--- src/rtl/fifo_wr_arbiter_pkg.sv ---
// Shared definitions for the FIFO write-port arbiter: FSM encoding and
// the width derivations used by the arbiter and its priority picker.
package fifo_wr_arbiter_pkg;

  typedef enum logic {
    IDLE  = 1'b0,
    BURST = 1'b1
  } state_t;

  // Index width for n requesters; never narrower than one bit.
  function automatic int owner_bits(input int n);
    return (n <= 2) ? 1 : $clog2(n);
  endfunction

  // Burst counter width able to hold values 0..max_burst.
  function automatic int count_bits(input int max_burst);
    return $clog2(max_burst + 1);
  endfunction

endpackage

--- src/rtl/fifo_wr_arbiter_pick.sv ---
// Combinational round-robin selector: first set request bit scanning
// ptr, ptr+1, ... wrapping modulo N. Shared with the read-side scheduler.
module rr_priority_pick
  import fifo_wr_arbiter_pkg::*;
#(
  parameter int N  = 4,
  parameter int PW = owner_bits(N)
) (
  input  logic [N-1:0]  req,
  input  logic [PW-1:0] ptr,
  output logic          found,
  output logic [PW-1:0] idx
);

  int cand;

  always_comb begin
    // NOTE: every output gets a default before the loop so no path leaves
    // a value unassigned, which would otherwise infer a latch.
    found = 1'b0;
    idx   = '0;
    cand  = 0;
    for (int k = 0; k < N; k++) begin
      cand = int'(ptr) + k;
      if (cand >= N) cand = cand - N;
      if (!found && req[cand]) begin
        found = 1'b1;
        idx   = PW'(cand);
      end
    end
  end

endmodule

--- src/rtl/fifo_wr_arbiter.sv ---
// Round-robin arbiter sharing one FIFO write port between several producers;
// each owner gets a bounded burst, then priority rotates past it.
module fifo_wr_arbiter
  import fifo_wr_arbiter_pkg::*;
#(
  parameter  int Width      = 8,
  parameter  int Requesters = 4,
  parameter  int MaxBurst   = 4,
  localparam int OwnerBits  = owner_bits(Requesters)
) (
  input  logic                        clk,
  input  logic                        reset,
  input  logic [Requesters-1:0]       REQ,
  input  logic [Requesters*Width-1:0] REQdata,
  output logic [Requesters-1:0]       GNT,
  output logic                        WRreq,
  output logic [Width-1:0]            WRdata,
  input  logic                        FIFOfull,
  output logic [OwnerBits-1:0]        Owner,
  output logic                        Busy
);

  localparam int                    CountBits = count_bits(MaxBurst);
  localparam logic [CountBits-1:0]  LastCount = CountBits'(MaxBurst - 1);
  localparam logic [OwnerBits-1:0]  LastOwner = OwnerBits'(Requesters - 1);

  state_t                state_q, state_d;
  logic [OwnerBits-1:0]  ptr_q, ptr_d, owner_d, ptr_after;
  logic [CountBits-1:0]  count_q, count_d;
  logic                  pick_found, owner_req, write_ok;
  logic [OwnerBits-1:0]  pick_idx;

  rr_priority_pick #(
    .N  (Requesters),
    .PW (OwnerBits)
  ) u_pick (
    .req   (REQ),
    .ptr   (ptr_q),
    .found (pick_found),
    .idx   (pick_idx)
  );

  assign owner_req = REQ[Owner];
  assign WRdata    = REQdata[Owner*Width +: Width];
  // Wrap modulo Requesters, not modulo 2**OwnerBits.
  assign ptr_after = (Owner == LastOwner) ? '0 : Owner + 1'b1;

  always_comb begin
    state_d  = state_q;
    ptr_d    = ptr_q;
    owner_d  = Owner;
    count_d  = count_q;
    write_ok = 1'b0;
    unique case (state_q)
      IDLE: begin
        if (pick_found) begin
          owner_d = pick_idx;
          count_d = '0;
          state_d = BURST;
        end
      end
      BURST: begin
        // Release takes priority over a full FIFO.
        if (!owner_req) begin
          state_d = IDLE;
          ptr_d   = ptr_after;
          count_d = '0;
        end else if (!FIFOfull) begin
          write_ok = 1'b1;
          if (count_q == LastCount) begin
            state_d = IDLE;
            ptr_d   = ptr_after;
            count_d = '0;
          end else begin
            count_d = count_q + 1'b1;
          end
        end
      end
      default: state_d = IDLE;
    endcase
  end

  // Gated by reset so a reset landing mid-burst never writes the FIFO.
  assign WRreq = write_ok & ~reset;

  always_comb begin
    GNT        = '0;
    GNT[Owner] = WRreq;
  end

  assign Busy = (state_q == BURST);

  always_ff @(posedge clk) begin
    // NOTE: state registers use non-blocking assignments so every flop
    // samples pre-edge values regardless of statement order.
    if (reset) begin
      state_q <= IDLE;
      ptr_q   <= '0;
      count_q <= '0;
      Owner   <= '0;
    end else begin
      state_q <= state_d;
      ptr_q   <= ptr_d;
      count_q <= count_d;
      Owner   <= owner_d;
    end
  end

endmodule
--- config.mk ---
export PLATFORM = asap7
export DESIGN_NAME = fifo_wr_arbiter
export DESIGN_NICKNAME = d
export VERILOG_FILES = /design/src/rtl/fifo_wr_arbiter_pkg.sv /design/src/rtl/fifo_wr_arbiter_pick.sv /design/src/rtl/fifo_wr_arbiter.sv
export SDC_FILE = /design/constraint.sdc
export NUM_CORES = 1
export LEC_CHECK = 0
export BUFFER_PORTS_ARGS = -buffer_cell BUFx2_ASAP7_75t_R
export CELL_PAD_IN_SITES_DETAIL_PLACEMENT = 1
export CELL_PAD_IN_SITES_GLOBAL_PLACEMENT = 1
export CORE_ASPECT_RATIO = 1.5
export CORE_UTILIZATION = 35
export CORNER = BC
export CTS_CLUSTER_SIZE = 12
export DETAILED_ROUTE_END_ITERATION = 10
export PLACE_DENSITY_LB_ADDON = 0.1
export SYNTH_ARGS = -nofsm -noshare
export SYNTH_HDL_FRONTEND = slang
export SYNTH_SLANG_ARGS = --single-unit
--- constraint.sdc ---
# times in ps, capacitances in fF
create_clock -name clk -period 420 [get_ports clk]
set_input_delay 21 -clock clk [delete_from_list [all_inputs] [get_ports clk]]
set_output_delay 21 -clock clk [all_outputs]
set_load 3 [all_outputs]
--- asap7_excerpts/config.mk ---
# Excerpt of asap7/config.mk
# A value set with ?= is a default, which the design's own settings replace.
export DONT_USE_CELLS          = *x1p*_ASAP7* *xp*_ASAP7*
export DONT_USE_CELLS          += SDF* ICG*
export MIN_ROUTING_LAYER       ?= M2
export MIN_CLK_ROUTING_LAYER   ?= M4
export MAX_ROUTING_LAYER       ?= M7
--- asap7_excerpts/tech.lef ---
# Excerpt of asap7/lef/asap7_tech_1x_201209.lef
LAYER M1
  TYPE ROUTING ;
  DIRECTION VERTICAL ;
  PITCH 0.036 ;
  WIDTH 0.018 ;
END M1
LAYER M2
  TYPE ROUTING ;
  DIRECTION HORIZONTAL ;
  WIDTH 0.018 ;
  PITCH 0.045 0.036 ;
END M2
LAYER M3
  TYPE ROUTING ;
  DIRECTION VERTICAL ;
  PITCH 0.036 ;
  WIDTH 0.018 ;
END M3
LAYER M4
  TYPE ROUTING ;
  DIRECTION HORIZONTAL ;
  PITCH 0.048 ;
  WIDTH 0.024 ;
END M4
LAYER M5
  TYPE ROUTING ;
  DIRECTION VERTICAL ;
  PITCH 0.048 ;
  WIDTH 0.024 ;
END M5
LAYER M6
  TYPE ROUTING ;
  DIRECTION HORIZONTAL ;
  PITCH 0.064 ;
  WIDTH 0.032 ;
END M6
LAYER M7
  TYPE ROUTING ;
  DIRECTION VERTICAL ;
  PITCH 0.064 ;
  WIDTH 0.032 ;
  TYPE ROUTING ;
  DIRECTION VERTICAL ;
END M7
# Excerpt of asap7/lef/asap7sc7p5t_28_R_1x_220121a.lef
SITE asap7sc7p5t
  CLASS CORE ;
  SIZE 0.054 BY 0.270 ;
END asap7sc7p5t
--- asap7_excerpts/setRC.tcl ---
# Excerpt of asap7/setRC.tcl
# kohm/um and fF/um, for estimates until the routed wires are extracted.
set_layer_rc -layer M2 -resistance 4.62311E-02 -capacitance 1.84542E-01
set_layer_rc -layer M3 -resistance 3.63251E-02 -capacitance 1.53955E-01
set_layer_rc -layer M4 -resistance 2.03083E-02 -capacitance 1.89434E-01
set_layer_rc -layer M5 -resistance 1.93005E-02 -capacitance 1.71593E-01
set_layer_rc -layer M6 -resistance 1.18619E-02 -capacitance 1.76146E-01
set_layer_rc -layer M7 -resistance 1.25311E-02 -capacitance 1.47030E-01
set_wire_rc -signal -resistance 3.23151E-02 -capacitance 1.73323E-01
set_wire_rc -clock -resistance 5.13971E-02 -capacitance 1.44549E-01
--- asap7_excerpts/cells.lib ---
/* Excerpt of the cell library that the flow read, with its values unchanged. It holds, for a
   selection of cell families, the type with the most total area after synthesis. Some cells of the
   worst setup path after synthesis are included. Delay tables are given for some arcs of that path.
   All files have the units and conditions of the first. Other cells, attributes and tables are
   omitted. */
/* asap7/lib/NLDM/asap7sc7p5t_AO_RVT_FF_nldm_211120.lib.gz */
library (asap7sc7p5t_AO_RVT_FF_nldm_211120) {
  delay_model : table_lookup;
  capacitive_load_unit (1,ff);
  leakage_power_unit : "1pW";
  time_unit : "1ps";
  voltage_unit : "1V";
  input_threshold_pct_fall : 50;
  input_threshold_pct_rise : 50;
  nom_temperature : 0;
  nom_voltage : 0.77;
  output_threshold_pct_fall : 50;
  output_threshold_pct_rise : 50;
  slew_lower_threshold_pct_fall : 10;
  slew_lower_threshold_pct_rise : 10;
  slew_upper_threshold_pct_fall : 90;
  slew_upper_threshold_pct_rise : 90;
  operating_conditions (PVT_0P77V_0C) {
    process : 1;
    temperature : 0;
    voltage : 0.77;
  }
  cell (AO21x1_ASAP7_75t_R) {
    area : 0.08748;
    leakage_power () {
      value : 82.0151;
    }
    pin (Y) {
      direction : output;
      function : "(A1 * A2) + (B)";
    }
    pin (A1) {
      direction : input;
      capacitance : 0.620008;
      rise_capacitance : 0.620008;
      fall_capacitance : 0.611597;
    }
    pin (A2) {
      direction : input;
      capacitance : 0.634173;
      rise_capacitance : 0.634173;
      fall_capacitance : 0.634001;
    }
    pin (B) {
      direction : input;
      capacitance : 0.634463;
      rise_capacitance : 0.626818;
      fall_capacitance : 0.634463;
    }
  }
}
/* asap7/lib/NLDM/asap7sc7p5t_SIMPLE_RVT_FF_nldm_211120.lib.gz */
library (asap7sc7p5t_SIMPLE_RVT_FF_nldm_250407) {
  lu_table_template (delay_template_7x7) {
    variable_1 : input_net_transition;
    variable_2 : total_output_net_capacitance;
  }
  cell (AND2x2_ASAP7_75t_R) {
    area : 0.08748;
    cell_leakage_power : 91.3895;
    leakage_power () {
      value : 91.3895;
    }
    pin (Y) {
      direction : output;
      function : "(A * B)";
    }
    pin (A) {
      direction : input;
      capacitance : 0.565527;
      rise_capacitance : 0.565527;
      fall_capacitance : 0.554236;
    }
    pin (B) {
      direction : input;
      capacitance : 0.577011;
      rise_capacitance : 0.576139;
      fall_capacitance : 0.577011;
    }
  }
  cell (NOR3x2_ASAP7_75t_R) {
    area : 0.2916;
    pin (Y) {
      direction : output;
      function : "(!A * !B * !C)";
      timing () {
        related_pin : "C";
        timing_sense : negative_unate;
        timing_type : combinational;
        cell_fall (delay_template_7x7) {
          index_1 ("5, 10, 20, 40, 80, 160, 320");
          index_2 ("1.44, 2.88, 5.76, 11.52, 23.04, 46.08, 92.16");
          values ( \
            "9.5658, 11.486, 15.128, 22.1304, 35.822, 62.924, 117.016", \
            "11.0577, 12.9944, 16.6526, 23.6663, 37.3771, 64.5186, 118.567", \
            "14.0305, 16.0939, 19.7973, 26.8468, 40.5748, 67.7164, 121.797", \
            "18.3537, 20.9608, 25.5269, 33.2368, 47.0577, 74.1546, 128.262", \
            "24.3578, 27.6612, 33.521, 43.4611, 59.6897, 87.2028, 141.247", \
            "32.8107, 37.0689, 44.5721, 57.4603, 78.4954, 112.044, 167.407", \
            "45.5188, 50.8905, 60.3829, 76.9221, 104.347, 147.966, 216.319" \
          );
        }
      }
    }
    pin (A) {
      direction : input;
      capacitance : 2.90047;
      rise_capacitance : 2.90047;
      fall_capacitance : 2.88995;
    }
    pin (B) {
      direction : input;
      capacitance : 2.83544;
      rise_capacitance : 2.73629;
      fall_capacitance : 2.83544;
    }
    pin (C) {
      direction : input;
      capacitance : 2.63188;
      rise_capacitance : 2.52492;
      fall_capacitance : 2.63188;
    }
  }
  cell (OR2x2_ASAP7_75t_R) {
    area : 0.08748;
    cell_leakage_power : 106.799;
    leakage_power () {
      value : 106.799;
    }
    pin (Y) {
      direction : output;
      function : "(A) + (B)";
    }
    pin (A) {
      direction : input;
      capacitance : 0.574119;
      rise_capacitance : 0.561511;
      fall_capacitance : 0.574119;
    }
    pin (B) {
      direction : input;
      capacitance : 0.572042;
      rise_capacitance : 0.572042;
      fall_capacitance : 0.571471;
    }
  }
}
/* asap7/lib/NLDM/asap7sc7p5t_SEQ_RVT_FF_nldm_220123.lib */
library (asap7sc7p5t_SEQ_RVT_FF_nldm_220123) {
  lu_table_template (delay_template_7x7) {
    variable_1 : input_net_transition;
    variable_2 : total_output_net_capacitance;
  }
  cell (DFFHQNx1_ASAP7_75t_R) {
    area : 0.2916;
    leakage_power () {
      value : 150.698;
    }
    pin (QN) {
      direction : output;
      function : "IQN";
      timing () {
        related_pin : "CLK";
        timing_sense : non_unate;
        timing_type : rising_edge;
        cell_fall (delay_template_7x7) {
          index_1 ("5, 10, 20, 40, 80, 160, 320");
          index_2 ("0.72, 1.44, 2.88, 5.76, 11.52, 23.04, 46.08");
          values ( \
            "32.221, 35.789, 41.5655, 50.4255, 65.2031, 92.4605, 145.878", \
            "33.746, 37.3171, 43.095, 51.954, 66.7169, 93.9906, 147.409", \
            "36.461, 40.0331, 45.8049, 54.6668, 69.46, 96.7046, 150.123", \
            "40.3932, 43.9543, 49.7248, 58.5865, 73.3693, 100.627, 154.045", \
            "45.564, 49.1282, 54.8955, 63.7651, 78.5317, 105.809, 159.231", \
            "52.3004, 55.8437, 61.6145, 70.4879, 85.2735, 112.537, 165.966", \
            "60.604, 64.1543, 69.9242, 78.7897, 93.5819, 120.861, 174.31" \
          );
        }
      }
    }
    pin (CLK) {
      direction : input;
      capacitance : 0.52201;
      rise_capacitance : 0.517449;
      fall_capacitance : 0.52201;
    }
    pin (D) {
      direction : input;
      capacitance : 0.62135;
      rise_capacitance : 0.62135;
      fall_capacitance : 0.619256;
    }
    ff (IQN,IQNN) {
      clocked_on : "CLK";
      next_state : "!D";
    }
  }
}
# [Cells and area after synthesis, for the excerpt's cell types]
[synth_cell_usage] cell="DFFHQNx1" n=8 area_um2=2.333
[synth_cell_usage] cell="AND2x2" n=20 area_um2=1.750
[synth_cell_usage] cell="AO21x1" n=20 area_um2=1.750
[synth_cell_usage] cell="OR2x2" n=10 area_um2=0.875
[synth_cell_usage] cell="NOR3x2" n=1 area_um2=0.292
[synth_cell_usage] cell="other types (24)" n=60 area_um2=6.036
[synth_cell_usage] cell="all cells" n=119 area_um2=13.035

# [Slew, load and delay along the worst setup path after synthesis]
# No wires, ideal clock.
[synth_path_start] path_type="register to output" launch_clock_arrival_ps=0.0
[synth_path_arcs] cell="DFFHQNx1" pins="CLK->QN" edges="rise->fall" input_transition_ps=0.0 load_fF=2.95 arc_delay_ps=40.2 t_out_ps=40.2
[synth_path_arcs] cell="AND2x2" pins="A->Y" edges="fall->fall" input_transition_ps=25.1 load_fF=0.64 arc_delay_ps=19.9 t_out_ps=60.1
[synth_path_arcs] cell="AO21x2" pins="B->Y" edges="fall->fall" input_transition_ps=5.8 load_fF=1.83 arc_delay_ps=19.0 t_out_ps=79.2
[synth_path_arcs] cell="AOI22x1" pins="A1->Y" edges="fall->rise" input_transition_ps=9.2 load_fF=5.38 arc_delay_ps=22.2 t_out_ps=101.3
[synth_path_arcs] cell="NOR3x2" pins="C->Y" edges="rise->fall" input_transition_ps=38.4 load_fF=5.53 arc_delay_ps=24.7 t_out_ps=126.0
[synth_path_arcs] cell="AND3x2" pins="C->Y" edges="fall->fall" input_transition_ps=28.4 load_fF=3.00 arc_delay_ps=22.4 t_out_ps=148.4
[synth_capture] arrival_ps=148.4 t_required_ps=399.0 path_slack_ps=250.6

==> impl_metrics.csv <==
group,metric,value,unit
setup_path,path_cells,"INVx1, AO21x2, AOI22x1, NOR3x2, AND3x2, BUFx2",
power,p_comb_share,53.3,%
power,seq_power_share,31.4,%
setup_path,r2r-start,"Owner[1]",
route,vias,1265,
clocking,cts_made_buffers,3,
power,ir_drop,1.59,mV
route,wl_per_cell,1.62,microns
timing,tightest_slew,107,ps
power,power.density,6810,mW/mm^2
synthesis,synth_area,13.0,sq um
route,viasPerCell,5.67,
timing,fin_skew,1.56,ps
setup_path,crit_buf_inv,2,
timing,slew_violations,0,
layout,syn_to_final_growth,39.5,%
global_routing,overflow,0,
min_path,hp-class,"primary input to register",
min_path,hold_path_end,"Owner[1]",
timing,period_needed,263,ps
synthesis,ys_ff_latch,8,
global_routing,grt_pass1_wl,569,microns
min_path,hp-start,"reset",
power,swShare,35.7,%
global_routing,grt_pass1_vias,1343,
setup_path,cp_slowest_cell,"DFFHQNx1",
die,ioPinCount,55,
layout,nNetsFinal,210,
die,die_w,6.98,microns
setup_path,crit_family,"flip-flops",
synthesis,ys.flop_type,"DFFHQNx1",
setup_path,critPathCaptureType,"output pin",
route,dr.pass1.iters,3,
route,drc_errors,0,
setup_path,reg2reg_to,"ptr_q[0]",
power,p_switching,0.0442,mW
setup_path,crit_arrival,242,ps
global_routing,grt_start_max_net_pins,24,
die,rows,27,
setup_path,r2r_cells,5,
clocking,postCtsSetupBuffers,0,
timing,finalHoldViolations,0,
clocking,cts.clk_slew.worst_paths,11,ps
die,core-area,35.8,sq um
setup_path,r2r_slack,221,ps
timing,fin_setup_tns,0,ps
layout,antenna_cells,0,
synthesis,synthCells,119,
power,p_int,0.0795,mW
die,die_y,9.47,microns
synthesis,synth_async_sr_flop_share,0,%
timing,setup_viol,0,
clocking,clk_path_buf_depth,2,
route,wl,362,microns
synthesis,yosysSeqAreaShare,17.9,%
setup_path,cp_slowest_stage_delay,82,ps
setup_path,crit_fanout,23,
timing,rsz0062_at_grt,"no",
clocking,cts_resized,0,
synthesis,syn_area_per_cell,0.110,sq um
setup_path,crit_type,"register to output pin",
timing,fmax,3800,MHz
power,clkPwrFrac,15.3,%
run,maxCapViolCount,0,
power,p_leak,11.1,nW
clocking,cts_tree,"done",
clocking,cts-htree-levels,1,
global_routing,track_usage,6.76,%
clocking,postCtsHoldBufs,0,
route,postRouteAntennaNets,0,
placement,dp_slack,188,ps
placement,post-dp-hpwl,308,microns
timing,min_period_over_period,62.6,%
placement,portBuffers,54,
die,die-area,66.1,sq um
clocking,cts_root_buf,"BUFx2",
route,drt_iter0_drc,28,
setup_path,start_kind,"register",
placement,gp_congestion,0.500,
timing,timing.final.ws_setup,157,ps
timing,relSlewSlack,66.6,%
die,initial_core_util,36.4,%
synthesis,ys_warn_count,1,
synthesis,ys_types,29,
status,status,"completed",
layout,drive_gt1_share,64.5,%
setup_path,worstPathRequired,399,ps
clocking,cts_sinks,8,
clocking,clk_latency,27,ps
synthesis,syn-num-nets,158,
min_path,hold_depth,2,
==> kinds of logic after synthesis <==
group           synth area share (%)
buf+inv                         8.28
simple gates                    35.0
flops                           17.9
xor+xnor                        2.46
compound gates                  36.4
==> registers in the layout, indices dropped and copies added (netlist names) <==
signal and count:
Owner 2, count_q 3, Busy 1, ptr_q 2
==> cell usage after synthesis (all sizes together), types with 2 or more instances <==
| cell type | instances | area (sq um) |
|---|---|---|
| INV | 8 | 0.408 |
| AOI21 | 3 | 0.350 |
| OR2 | 10 | 0.875 |
| NOR2 | 3 | 0.262 |
| NAND2 | 8 | 0.700 |
| AND2 | 20 | 1.75 |
| BUF | 8 | 0.671 |
| DFFHQN | 8 | 2.33 |
| OA211 | 2 | 0.233 |
| OA21 | 8 | 0.816 |
| AND3 | 5 | 0.496 |
| AO21 | 21 | 1.85 |
| AO221 | 4 | 0.583 |
==> metrics by stage <==
stage / cell area (sq um) / util (%) / power [mW] / std cells / hold slack (ps)
after CTS: 18.2 / 50.8 / 0.124 / 223 / 8.02
after detailed placement: 18.0 / 50.1 / 0.106 / 220 / 37.9
after global routing: 18.2 / 50.8 / 0.128 / 223 / 7.83
final: 18.2 / 50.8 / 0.124 / 223 / 8.36
after floorplan: 13.0 / - / 0.0879 / 119 / 15.7
after global placement: 18.0 / 50.1 / 0.105 / 220 / 37.2
==> worst reg2reg max path, stage delays in order (launching register included) <==
cell and delay (ps):
DFFHQNx1 77, AND2x2 35, AO21x1 20, OA222x2 30, NAND2x1 11, OA211x2 21
==> cells in the final DEF, fill, tap and decap left out, types with 2 or more instances in the layout <==
cell,n
OR2x2,10
OA21x2,8
NAND2x1,8
INVx1,7
AND2x2,20
AO221x1,4
BUFx2,57
OA211x2,2
AND3x2,4
AOI21x1,3
NOR2x1,3
AO21x1,20
DFFHQNx1,8
==> layout make-up <==
type | instances | area, sq um
sequential | 8 | 2.33
tap | 54 | 1.57
inverter | 8 | 0.408
timing repair buffer | 55 | 4.02
fill | 303 | 17.6
clock buffer | 3 | 0.219
multi-input combinational | 95 | 9.62
==> power by group through the flow <==
stage	clock [mW]	combinational [mW]	sequential [mW]
4_1_cts	0.0190	0.0665	0.0390
3_5_place_dp	0	0.0663	0.0398
2_1_floorplan	0	0.0528	0.0351
3_3_place_gp	0	0.0654	0.0397
5_1_grt	0.0200	0.0686	0.0394
6_report	0.0189	0.0659	0.0389
==> worst max path at each step <==
stage | start | endpoint | slack (ps) | cells after the start
floorplan | Owner[1] | GNT[0] | 251 | 5
global placement | Owner[1] | GNT[2] | 190 | 6
detailed placement | Owner[1] | GNT[3] | 188 | 6
CTS | Owner[1] | GNT[3] | 156 | 6
global route | Owner[1] | GNT[0] | 146 | 6
finish | Owner[1] | GNT[3] | 157 | 6
==> layer usage <==
metal	vias up	wire, microns	track usage, %
M3	75	188	14.9
M6	0	0	0
M2	648	122	12.1
M5	0	26	3.71
M4	32	25	1.81
M1	510	-	-
M7	-	0	0
Power figures use the tool's default switching activity.
